[config.mk]
export PLATFORM = ihp-sg13g2
export DESIGN_NAME = ex_muldiv_unit
export DESIGN_NICKNAME = d
export VERILOG_FILES = /design/src/rtl/ex_muldiv_unit.sv
export SDC_FILE = /design/constraint.sdc
export NUM_CORES = 1
export LEC_CHECK = 0
export BUFFER_PORTS_ARGS = -buffer_cell sg13g2_buf_2
export CAP_MARGIN = 20
export CORE_MARGIN = 22
export CORE_UTILIZATION = 25
export DETAILED_ROUTE_END_ITERATION = 16
export PLACE_DENSITY_LB_ADDON = 0.3
export SLEW_MARGIN = 10
export SYNTH_ARGS = -nofsm -noshare
export SYNTH_HDL_FRONTEND = slang
export SYNTH_SLANG_ARGS = --single-unit
[constraint.sdc]
create_clock -name clk_i -period 11.6 [get_ports clk_i]
set_clock_uncertainty 0.2 [all_clocks]
set_input_delay 3.48 -clock clk_i [delete_from_list [all_inputs] [get_ports clk_i]]
set_output_delay 3.48 -clock clk_i [all_outputs]
set_load 0.005 [all_outputs]
[src/rtl/ex_muldiv_unit.sv]
// Iterative RV32M multiply/divide unit for the EX stage: one bit per cycle,
// fixed latency, stalls the front of the pipe while it works.
module ex_muldiv_unit #(
    parameter int XLEN = 32
) (
    input  logic            clk_i,
    input  logic            rst_i,
    input  logic            valid_i,
    input  logic [9:0]      funct_i,
    input  logic [XLEN-1:0] rs1_data_i,
    input  logic [XLEN-1:0] rs2_data_i,
    input  logic [4:0]      rd_addr_i,
    input  logic            flush_i,
    output logic            busy_o,
    output logic            done_o,
    output logic [XLEN-1:0] result_o,
    output logic [4:0]      rd_addr_o
);

    localparam int CNT_W = $clog2(XLEN);

    localparam logic [1:0] IDLE = 2'd0;
    localparam logic [1:0] CALC = 2'd1;
    localparam logic [1:0] DONE = 2'd2;

    logic [1:0]      state_q, state_d;
    logic [CNT_W-1:0] count_q, count_d;
    logic [2:0]      op_q, op_d;
    logic [4:0]      rd_q, rd_d;
    logic            negRes_q, negRes_d;
    logic [XLEN-1:0] hi_q, hi_d;
    logic [XLEN-1:0] lo_q, lo_d;
    logic [XLEN-1:0] opb_q, opb_d;
    logic [XLEN-1:0] result_q, result_d;
    logic [4:0]      rdOut_q, rdOut_d;

    logic            start;
    logic            isDivIn;
    logic            signA, signB;
    logic            aNeg, bNeg;
    logic            negStart;
    logic [XLEN-1:0] magA, magB;

    logic [XLEN:0]   mulSum;
    logic [XLEN:0]   divShift;
    logic [XLEN-1:0] divDiff;
    logic            divFits;

    logic [2*XLEN-1:0] prod, prodAdj;
    logic [XLEN-1:0]   divRaw, divAdj;
    logic [XLEN-1:0]   finalResult;

    assign start = valid_i && (funct_i[9:3] == 7'b0000001) && (state_q == IDLE);

    // Signed ops run on magnitudes; negStart records whether the final
    // value must be negated. A zero divisor never flips the quotient sign,
    // so DIV by zero still yields all ones.
    always_comb begin
        isDivIn  = funct_i[2];
        signA    = isDivIn ? ~funct_i[0] : (funct_i[1:0] == 2'b01 || funct_i[1:0] == 2'b10);
        signB    = isDivIn ? ~funct_i[0] : (funct_i[1:0] == 2'b01);
        aNeg     = signA & rs1_data_i[XLEN-1];
        bNeg     = signB & rs2_data_i[XLEN-1];
        magA     = aNeg ? -rs1_data_i : rs1_data_i;
        magB     = bNeg ? -rs2_data_i : rs2_data_i;
        negStart = 1'b0;
        if (!isDivIn) begin
            negStart = aNeg ^ bNeg;
        end else if (!funct_i[1]) begin
            negStart = (aNeg ^ bNeg) && (rs2_data_i != '0);
        end else begin
            negStart = aNeg;
        end
    end

    // Multiply: {hi, lo} shifts right, adding the multiplicand when lo[0] is set.
    // Divide: restoring step, remainder in hi, quotient shifts into lo.
    always_comb begin
        mulSum   = {1'b0, hi_q} + (lo_q[0] ? {1'b0, opb_q} : '0);
        divShift = {hi_q, lo_q[XLEN-1]};
        divFits  = divShift >= {1'b0, opb_q};
        divDiff  = divShift[XLEN-1:0] - opb_q;
    end

    always_comb begin
        prod    = {hi_q, lo_q};
        prodAdj = negRes_q ? -prod : prod;
        divRaw  = op_q[1] ? hi_q : lo_q;
        divAdj  = negRes_q ? -divRaw : divRaw;
        if (op_q[2]) begin
            finalResult = divAdj;
        end else if (op_q[1:0] == 2'b00) begin
            finalResult = prodAdj[XLEN-1:0];
        end else begin
            finalResult = prodAdj[2*XLEN-1:XLEN];
        end
    end

    always_comb begin
        state_d  = state_q;
        count_d  = count_q;
        op_d     = op_q;
        rd_d     = rd_q;
        negRes_d = negRes_q;
        hi_d     = hi_q;
        lo_d     = lo_q;
        opb_d    = opb_q;
        result_d = result_q;
        rdOut_d  = rdOut_q;
        case (state_q)
            IDLE: begin
                if (start && !flush_i) begin
                    state_d  = CALC;
                    count_d  = '0;
                    op_d     = funct_i[2:0];
                    rd_d     = rd_addr_i;
                    negRes_d = negStart;
                    hi_d     = '0;
                    lo_d     = isDivIn ? magA : magB;
                    opb_d    = isDivIn ? magB : magA;
                end
            end
            CALC: begin
                if (flush_i) begin
                    state_d = IDLE;
                end else begin
                    count_d = count_q + CNT_W'(1);
                    if (op_q[2]) begin
                        hi_d = divFits ? divDiff : divShift[XLEN-1:0];
                        lo_d = {lo_q[XLEN-2:0], divFits};
                    end else begin
                        hi_d = mulSum[XLEN:1];
                        lo_d = {mulSum[0], lo_q[XLEN-1:1]};
                    end
                    if (count_q == CNT_W'(XLEN-1)) begin
                        state_d = DONE;
                    end
                end
            end
            DONE: begin
                state_d  = IDLE;
                result_d = finalResult;
                rdOut_d  = rd_q;
            end
            default: state_d = IDLE;
        endcase
    end

    always_ff @(posedge clk_i) begin
        if (rst_i) begin
            state_q  <= IDLE;
            count_q  <= '0;
            op_q     <= '0;
            rd_q     <= '0;
            negRes_q <= 1'b0;
            hi_q     <= '0;
            lo_q     <= '0;
            opb_q    <= '0;
            result_q <= '0;
            rdOut_q  <= '0;
        end else begin
            state_q  <= state_d;
            count_q  <= count_d;
            op_q     <= op_d;
            rd_q     <= rd_d;
            negRes_q <= negRes_d;
            hi_q     <= hi_d;
            lo_q     <= lo_d;
            opb_q    <= opb_d;
            result_q <= result_d;
            rdOut_q  <= rdOut_d;
        end
    end

    // The DONE cycle shows the fresh result directly; afterwards the held copy.
    assign busy_o    = start || (state_q == CALC);
    assign done_o    = (state_q == DONE);
    assign result_o  = done_o ? finalResult : result_q;
    assign rd_addr_o = done_o ? rd_q : rdOut_q;

endmodule
==> results of run 1 <==
[synthesized netlist by cell type, drive strengths merged]
master  count  share of area [%]
and4        2              0.096
nor3       67                2.1
mux2       75                4.5
mux4        1               0.13
and3       13               0.54
a21oi     299                8.9
dfrbpq    149                 24
nand4      15               0.54
nand3      65                1.9
inv        81                1.5
nand2     333                8.0
o21ai     244                7.3
nor4       23                1.0
nor2      296                7.1
nor2b      61                1.8
and2       71                2.1
xnor2     159                7.6
or4         7               0.33
a221oi     31                1.5
or2        51                1.5
a21o       40                1.7
nand2b     58                1.7
tiehi       1              0.024
xor2       50                2.4
buf       327                8.7
nand3b      9               0.38
a22oi      67                2.4
or3         5               0.21
[worst max-delay path by stage]
stage	startpoint	end	slack, ns	cells after the start
2_1_floorplan	funct_i[3]	busy_o	4.01	5
3_3_place_gp	funct_i[3]	busy_o	3.76	6
3_5_place_dp	funct_i[3]	busy_o	3.72	6
4_1_cts	funct_i[3]	busy_o	3.72	6
5_1_grt	lo_q[1]	result_o[31]	3.46	18
6_report	funct_i[3]	busy_o	3.73	6
[where the power goes]
group | internal [mW] | switching, mW | total, mW
clock network | 0.614 | 0.234 | 0.854
registers | 0.697 | 0.000570 | 0.698
logic | 0.0419 | 0.0666 | 0.109
[critical path: cells and delay by family]
kind,cells,cell delay [ns]
AND/OR/NAND/NOR,3,0.54
buffers and inverters,3,0.18
[logic make-up after synthesis]
logic type | count (synthesis) | share of synthesized area, %
muxes | 76 | 4.60
other | 1 | 0.0239
AOI/OAI and AO/OA | 681 | 21.8
and+or+nand+nor | 1076 | 29.4
xor gates and xnor gates | 209 | 9.98
DFF | 149 | 24.0
buffers and inverters | 408 | 10.2
[routing by layer]
layer | global-route usage [%] | part of all wire (%) | wire [µm] | vias to the layer above
Metal1 | - | - | - | 9085
Metal2 | 16.7 | 50 | 43000 | 8328
Metal3 | 12.0 | 46 | 39500 | 380
Metal4 | 0.275 | 3.5 | 2960 | 2
Metal5 | 0 | 0.0047 | 4 | -
[sequential cells by signal (all words and copies together) (netlist names)]
register and flops:
count_q 5, hi_q 32, lo_q 32, negRes_q 1, op_q 3, opb_q 32
rdOut_q 5, rd_q 5, result_q 32, state_q 2
[area by class of cell]
cell class                 instances  area (µm²)  share of cell area [%]
timing repair buffer             367        2880                    8.48
multi-input combinational       2042       20000                    58.8
clock inverter                    11        59.9                   0.176
inverter                          81         468                    1.38
sequential                       149        7300                    21.5
tie                              149        1080                    3.18
clock buffer                      49        2220                    6.54
[metrics by stage]
step	setup WS (ns)	hold slack, ns
detailed placement	3.72	0.0923
global placement	3.76	0.0920
CTS	3.72	0.0980
finish	3.73	0.0938
floorplan	4.01	0.0773
global route	3.46	0.114
==> flow_metrics.py, run 1 <==
metrics = {
    "layout": {
        "stdcell_count": 2848,
        "num-nets-final": 2922,
        "area_delta_synth_final_pct": 11.8,
        "fin_util_pct": 28.1,
        "drive_above_1_share_pct": 6.67,
        "post-route-cell-area_um2": 34000,
        "mostFrequentLayoutCell": "nand2_1",
        "n_antenna_cell": 0,
        "nFillCells": 8556,
        "layout_common_cells": "nand2_1 (333), a21oi_1 (298), nor2_1 (295), buf_1 (246), o21ai_1 (244)",
    },
    "worst_setup_path": {
        "worst-r2r-setup-slack_ns": 7.18,
        "arrival_ns": 4.19,
        "r2r_start": "hi_q[8]",
        "worstReg2RegEnd": "hi_q[7]",
        "path_cells": "buf_2 > inv_1 > nor4_1 > nand4_1 > nand2_1 > buf_2",
        "cp-end-kind": "primary output",
        "path_common_cell": "buf_2",
        "worst_setup_path_start_kind": "input pin",
        "cp.required_ns": 7.92,
        "worst-path-max-fanout": 5,
        "slowest_stage": "nand4_1",
        "r2r_cells": 22,
        "critPathKind": "input pin to primary output",
        "crit_path_max_incr_delay_ns": 0.29,
    },
    "detailed_routing": {
        "vias_per_cell": 6.25,
        "route.detailed.wl_per_inst_um": 30.0,
        "drtIter0Drc": 968,
        "drc": 0,
        "firstDrtPassIters": 5,
        "drt_wl_total_mm": 85.5,
        "vias": 17800,
        "ant_nets": 0,
    },
    "global_routing": {
        "grt_first_pass_wirelength_mm": 127,
        "grt_max_degree": 17,
        "grt_pass1_vias": 17800,
        "grt_overflow": 0,
        "grt_util_all_layers_pct": 7.12,
        "antenna_found_initial": 0,
    },
    "placed_design": {
        "dp_hpwl_mm": 70.7,
        "dpl.cell_count": 2788,
        "place_area_um2": 31700,
        "io_buffers": 121,
        "gp_congestion": 0.523,
    },
    "synth": {
        "synth_cell_types": 40,
        "syn_area_um2": 30400,
        "yosysWarnings": 1,
        "synth_area_per_cell_um2": 11.7,
        "ys_seq_elements": 149,
        "seq_area_frac_synth_pct": 24.0,
        "synth_cells": 2600,
    },
    "clock_tree": {
        "cts_tree": "done",
        "root_buffer": "buf_16",
        "cts_buffer_depth": 3,
        "cts_buffers": 49,
        "cts.htree.levels": 5,
        "clock-sinks": 149,
        "clkLatencyLatePin_ns": 0.31,
        "postCtsSetupRepairBufs": 0,
        "clkSlewWorstSetupHoldPaths_ns": 0.02,
        "ctsHoldBuffers": 0,
        "cts_resized": 0,
    },
    "outcome": {
        "status": "finished with violations",
        "violations": "fanout limit",
    },
    "sta": {
        "drv_fanout": 1,
        "setup_viol": 0,
        "worst_pin_slew_ns": 0.856,
        "fin_crit_ns": 7.87,
        "hold_viol_final": 0,
        "setup-tns-final_ns": 0,
        "rsz0062_at_grt": "false",
        "min_period_over_period_pct": 67.8,
        "relSlewSlack_pct": 65.8,
        "slew_violations": 0,
        "timing.fmax_mhz": 127,
    },
    "worst_hold_path": {
        "hp-start": "rd_q[1]",
        "hp-class": "flop to flop",
        "hold_path_depth": 2,
        "min_to": "rd_q[1]",
    },
    "floorplanning": {
        "dieHeight_um": 393,
        "die_x_um": 393,
        "start_util_pct": 25.1,
        "nWellTaps": 0,
        "dieArea_um2": 154000,
        "ioPinCount": 122,
        "core_area_um2": 121000,
        "core.rowCount": 92,
    },
    "power": {
        "power_density_nw_per_um2": 48.8,
        "irDropWorstVdd_uv": 2190,
        "leakagePower_nw": 5550,
        "power_mw": 1.66,
    },
    "run": {
        "maxCapViolations": 0,
    },
}
No activity file was read; power rests on OpenSTA's default activity.
==> run 2, diff against run 1 <==
--- a/config.mk
+++ b/config.mk
@@ -5,6 +5,7 @@
 export SDC_FILE = /design/constraint.sdc
 export NUM_CORES = 1
 export LEC_CHECK = 0
+export ABC_AREA = 1
 export BUFFER_PORTS_ARGS = -buffer_cell sg13g2_buf_2
 export CAP_MARGIN = 20
 export CORE_MARGIN = 22
==> constraint.sdc (replaced) <==
create_clock -name clk_i -period 8 [get_ports clk_i]
set_clock_uncertainty 0.2 [all_clocks]
set_input_delay 2.4 -clock clk_i [delete_from_list [all_inputs] [get_ports clk_i]]
set_output_delay 2.4 -clock clk_i [all_outputs]
set_load 0.005 [all_outputs]
==> flow_metrics.py, run 2 <==
metrics = {
    "synth": {
        "seq_area_frac_synth_pct": 26.8,
        "syn_area_um2": 27200,
        "yosysTopAreaCell": "dfrbpq_1",
        "synth_top_flop_cell": "dfrbpq_1",
        "synth_area_per_cell_um2": 11.1,
        "synth_top_area_share_pct": 26.8,
        "yosysWarnings": 1,
        "synth_cell_types": 35,
        "netlist_top_cells_count": "nand2_1 (393), a21oi_1 (285), inv_1 (245)",
        "synthTopCellsByArea": "dfrbpq_1 (27%), nand2_1 (10%), a21oi_1 (9.5%)",
        "ys_seq_elements": 149,
        "yosys.cell_count.top_type": "nand2_1",
        "synth_cells": 2455,
    },
    "layout": {
        "layout_common_cells": "nand2_1 (393), a21oi_1 (285), inv_1 (256), nor2_1 (229), nand3_1 (203)",
        "num-nets-final": 2827,
        "mostFrequentLayoutCell": "nand2_1",
        "area_delta_synth_final_pct": 15.1,
        "drive_above_1_share_pct": 8.14,
        "stdcell_count": 2753,
        "n_antenna_cell": 0,
    },
    "sta": {
        "fin_crit_ns": 7.31,
        "slew_violations": 0,
        "rsz0062_at_grt": "false",
        "fin_hold_ws_ns": 0.0850,
        "min_period_over_period_pct": 91.3,
        "timing.fmax_mhz": 137,
        "setup-tns-final_ns": 0,
        "relSlewSlack_pct": 80.0,
        "drv_fanout": 1,
        "worst_pin_slew_ns": 0.502,
        "hold_viol_final": 0,
        "setup_slack_ns": 0.693,
        "setup_viol": 0,
    },
    "clock_tree": {
        "cts_resized": 0,
        "cts_buffer_depth": 3,
        "clkSlewWorstSetupHoldPaths_ns": 0.02,
        "ctsHoldBuffers": 0,
        "cts.htree.levels": 5,
        "clock-sinks": 149,
        "cts_tree": "done",
        "clkLatencyLatePin_ns": 0.30,
        "cts_buffers": 49,
        "root_buffer": "buf_16",
        "postCtsSetupRepairBufs": 0,
    },
    "detailed_routing": {
        "firstDrtPassIters": 5,
        "wl_metal3_mm": 37.9,
        "ant_nets": 0,
        "vias_per_cell": 6.17,
        "top_layer": "Metal5",
        "drtIter0Drc": 1019,
        "drt_wl_total_mm": 82.7,
        "drc": 0,
        "route.detailed.wl_per_inst_um": 30.0,
        "wirelength_metal2_mm": 40.1,
        "vias": 17000,
        "metal4WireLength_mm": 4.31,
    },
    "floorplanning": {
        "die_x_um": 374,
        "start_util_pct": 25.1,
        "core_area_um2": 108000,
        "nWellTaps": 0,
        "core.rowCount": 87,
        "dieArea_um2": 140000,
        "dieHeight_um": 374,
        "ioPinCount": 122,
    },
    "worst_setup_path": {
        "critPathKind": "flop to primary output",
        "slowest_stage": "o21ai_1",
        "cp-end-kind": "primary output",
        "worst-path-max-fanout": 8,
        "worst_setup_path_start_kind": "flop",
        "path_common_cell": "nor2_2",
        "worst-r2r-setup-slack_ns": 3.25,
        "arrival_ns": 4.71,
        "crit_path_max_incr_delay_ns": 0.26,
        "cp.required_ns": 5.40,
    },
    "global_routing": {
        "antenna_found_initial": 0,
        "grt_overflow": 0,
        "grt_util_all_layers_pct": 7.70,
        "grt_pass1_vias": 16500,
        "grt_first_pass_wirelength_mm": 121,
        "grt_max_degree": 17,
    },
    "power": {
        "seqPwrFrac_pct": 42.3,
        "power_density_nw_per_um2": 76.3,
        "swShare_pct": 18.2,
        "p_switching_mw": 0.436,
        "combPwrFrac_pct": 6.1,
        "irDropWorstVdd_uv": 3060,
        "power_mw": 2.39,
        "leakagePower_nw": 4900,
        "pwr-share-clk_pct": 51.6,
        "internal_power_mw": 1.95,
    },
    "outcome": {
        "status": "finished with violations",
        "violations": "fanout limit",
    },
    "placed_design": {
        "io_buffers": 121,
        "gp_congestion": 0.535,
        "dp_slack_ns": 1.06,
        "dp_hpwl_mm": 69.4,
        "dpl.cell_count": 2693,
    },
    "run": {
        "maxCapViolations": 0,
    },
    "worst_hold_path": {
        "hp-class": "flop to flop",
    },
}
run 2: cell count changes in the layout (fill, tap and decap cells not counted), moves of 60 or more:
cell / before / now
buf_1: 246 / 181
xnor2_1: 159 / 79
nand2_1: 333 / 393
nand3_1: 65 / 203
inv_1: 85 / 256
mux2_1: 75 / 0
nor2_1: 295 / 229
run 2: layout make-up:
class | count | area [µm²]
clock buffer | 49 | 2220
clock inverter | 11 | 59.9
fill | 7697 | 77100
inverter | 254 | 1400
multi-input combinational | 1839 | 16900
sequential | 149 | 7300
tie | 149 | 1080
timing repair buffer | 302 | 2410
run 2: worst paths after layout:
path / startpoint / to / depth (start not counted)
setup reg to reg: opb_q[0] / hi_q[9] / 41
hold reg to reg: count_q[1] / count_q[1] / 2
setup / recovery: lo_q[0] / result_o[29] / 44
hold / removal: count_q[1] / count_q[1] / 2
run 2: cells by family (layout without fill, tap and decap cells):
logic type	Yosys count	in the layout	synth area share, %
AO/OA/AOI/OAI	597	597	21.5
AND/OR/NAND/NOR	1141	1141	35.1
buffers and inverters	466	616	11.2
flip-flops	149	149	26.8
other	1	149	0.0267
XOR/XNOR	101	101	5.38
run 2: critical path, delay by kind of cell (launching register included):
kind	cells	cell delay [ns]
compound gates	2	0.39
buf+inv	7	0.31
flops	1	0.24
simple gates	35	3.44
run 2: per-layer routing:
layer | global-route usage (%) | up-vias
Metal3 | 12.7 | 472
Metal4 | 0.302 | 6
Metal5 | 0.103 | -
Metal1 | - | 8640
Metal2 | 18.2 | 7871
run 2: power groups by stage:
stage	Combinational (mW)	Clock, mW	Sequential (mW)
after floorplan	0.0863	0	1.02
after global placement	0.146	0	1.02
after detailed placement	0.147	0	1.02
after CTS	0.147	1.24	1.01
after global routing	0.164	1.28	1.01
final	0.146	1.23	1.01
run 2: per-stage QoR:
stage	util, %	area (µm²)
2_1_floorplan	-	28300
3_3_place_gp	26.8	29100
3_5_place_dp	26.8	29100
4_1_cts	28.9	31300
5_1_grt	28.9	31300
6_report	28.9	31300
==> run 3, diff against run 2 <==
--- a/config.mk
+++ b/config.mk
@@ -11,6 +11,7 @@
 export CORE_MARGIN = 22
 export CORE_UTILIZATION = 25
 export DETAILED_ROUTE_END_ITERATION = 16
+export GPL_TIMING_DRIVEN = 0
 export PLACE_DENSITY_LB_ADDON = 0.3
 export SLEW_MARGIN = 10
 export SYNTH_ARGS = -nofsm -noshare
==> flow_metrics.py, run 3 (same netlist as run 2, synthesis figures left out) <==
metrics = {
    "outcome": {
        "status": "finished with violations",
        "violations": "fanout limit",
    },
    "worst_setup_path": {
        "r2r_start": "lo_q[0]",
        "arrival_ns": 5.04,
        "r2r_cells": 45,
        "cp_num_buf_inv": 8,
        "crit_path_max_incr_delay_ns": 0.20,
        "cp-end-kind": "primary output",
        "critPathKind": "flop to primary output",
        "worst-r2r-setup-slack_ns": 2.97,
        "worst_setup_path_start_kind": "flop",
        "path_common_cell": "nor2_2",
        "worstReg2RegEnd": "result_q[30]",
        "worst-path-max-fanout": 8,
        "critical-path-top-delay-family": "simple AND/OR/NAND/NOR gates",
        "cp.required_ns": 5.40,
        "cp.depth": 46,
        "slowest_stage": "dfrbpq_1",
    },
    "detailed_routing": {
        "firstDrtPassIters": 5,
        "drc": 0,
        "vias": 18500,
        "drtIter0Drc": 1498,
        "drt_wl_total_mm": 101,
        "vias_per_cell": 6.34,
        "route.detailed.wl_per_inst_um": 34.6,
        "ant_nets": 0,
    },
    "power": {
        "irDropWorstVdd_uv": 7650,
        "power_mw": 2.41,
        "leakagePower_nw": 4820,
        "power_density_nw_per_um2": 73.8,
    },
    "sta": {
        "drv_fanout": 1,
        "hold_viol_final": 0,
        "setup-tns-final_ns": 0,
        "relSlewSlack_pct": 82.1,
        "timing.fmax_mhz": 131,
        "min_period_over_period_pct": 95.5,
        "slew_violations": 0,
        "fin_crit_ns": 7.64,
        "rsz0062_at_grt": "false",
        "worst_pin_slew_ns": 0.450,
        "setup_viol": 0,
        "fin_hold_ws_ns": 0.0852,
    },
    "clock_tree": {
        "cts.htree.levels": 5,
        "cts_tree": "done",
        "cts_buffers": 49,
        "clock-sinks": 149,
        "root_buffer": "buf_16",
        "clkSlewWorstSetupHoldPaths_ns": 0.02,
        "ctsHoldBuffers": 0,
        "cts_buffer_depth": 3,
        "clkLatencyLatePin_ns": 0.32,
    },
    "layout": {
        "area_delta_synth_final_pct": 20.0,
        "layout_common_cells": "nand2_1 (393), buf_1 (325), a21oi_1 (285), inv_1 (256), nor2_1 (229)",
        "mostFrequentLayoutCell": "nand2_1",
        "stdcell_count": 2919,
        "num-nets-final": 2993,
        "drive_above_1_share_pct": 8.43,
        "fin_util_pct": 30.1,
        "n_antenna_cell": 0,
    },
    "worst_hold_path": {
        "hp-start": "count_q[1]",
        "min_to": "count_q[1]",
        "hold_path_depth": 2,
        "hp-class": "flop to flop",
    },
    "placed_design": {
        "gp_congestion": 0.572,
        "dp_hpwl_mm": 85.5,
        "io_buffers": 119,
        "dpl.cell_count": 2856,
    },
    "global_routing": {
        "grt_overflow": 0,
        "grt_first_pass_wirelength_mm": 142,
        "antenna_found_initial": 0,
        "grt_max_degree": 17,
        "grt_pass1_vias": 17600,
        "grt_util_all_layers_pct": 9.35,
    },
    "floorplanning": {
        "core_area_um2": 108000,
        "dieArea_um2": 140000,
        "die_x_um": 374,
        "start_util_pct": 25.1,
        "nWellTaps": 0,
        "dieHeight_um": 374,
        "core.rowCount": 87,
        "ioPinCount": 122,
    },
    "run": {
        "maxCapViolations": 0,
    },
}
-- run 3: cell count changes in the layout (fill, tap and decap cells not counted) --
cell / before / now
buf_1: 181 / 325
buf_16: 49 / 50
buf_2: 121 / 137
buf_4: 0 / 4
buf_8: 0 / 1
-- run 3: worst register-to-register path: cells and delay by family, from the launching register on --
kind	cells	stage delay, ns
and+or+nand+nor	36	3.77
AOI/OAI and AO/OA	2	0.27
DFF	1	0.20
buffers and inverters	7	0.47
-- run 3: how the worst max path moves through the flow --
| stage | slack, ns | from | endpoint |
|---|---|---|---|
| floorplan | 1.90 | lo_q[0] | result_o[29] |
| global placement | 1.01 | lo_q[0] | result_o[30] |
| detailed placement | 0.76 | lo_q[0] | result_o[30] |
| CTS | 0.39 | lo_q[0] | result_o[30] |
| global route | 0.005 | lo_q[0] | result_o[28] |
| finish | 0.36 | lo_q[0] | result_o[30] |
-- run 3: per-layer routing --
| metal | global-route usage, % | wire, µm | vias to the layer above | share of wire, % |
|---|---|---|---|---|
| Metal1 | - | - | 8973 | - |
| Metal2 | 21.7 | 44600 | 8531 | 44 |
| Metal3 | 15.4 | 46200 | 948 | 46 |
| Metal4 | 0.856 | 9870 | 45 | 9.8 |
| Metal5 | 0.0441 | 395 | - | 0.39 |
-- run 3: through the flow --
stage | worst slack, ns | cell area, µm²
5_1_grt | 0.00535 | 32700
2_1_floorplan | 1.90 | 28300
3_5_place_dp | 0.755 | 30400
3_3_place_gp | 1.01 | 29400
6_report | 0.356 | 32700
4_1_cts | 0.389 | 32600
-- run 3: power by group --
group / switching (mW) / internal (mW) / total [mW]
registers: 0.000278 / 1.01 / 1.01
clock network: 0.346 / 0.891 / 1.24
logic: 0.106 / 0.0509 / 0.157
total: 0.452 / 1.95 / 2.41
-- run 3: layout make-up --
cell class | count | area (µm²)
Sequential cell | 149 | 7300
Clock buffer | 49 | 2220
Inverter | 254 | 1400
Multi-Input combinational cell | 1839 | 16900
Clock inverter | 11 | 59.9
Timing Repair Buffer | 256 | 2080
Buffer | 212 | 1650
Tie cell | 149 | 1080
Fill cell | 7670 | 75800
-- run 3: what timing repair did --
action	in CTS	in global routing
setup buffers	0	3
gates resized for setup	0	1
hold endpoints to repair	0	0
endpoints found under the setup margin	0	11
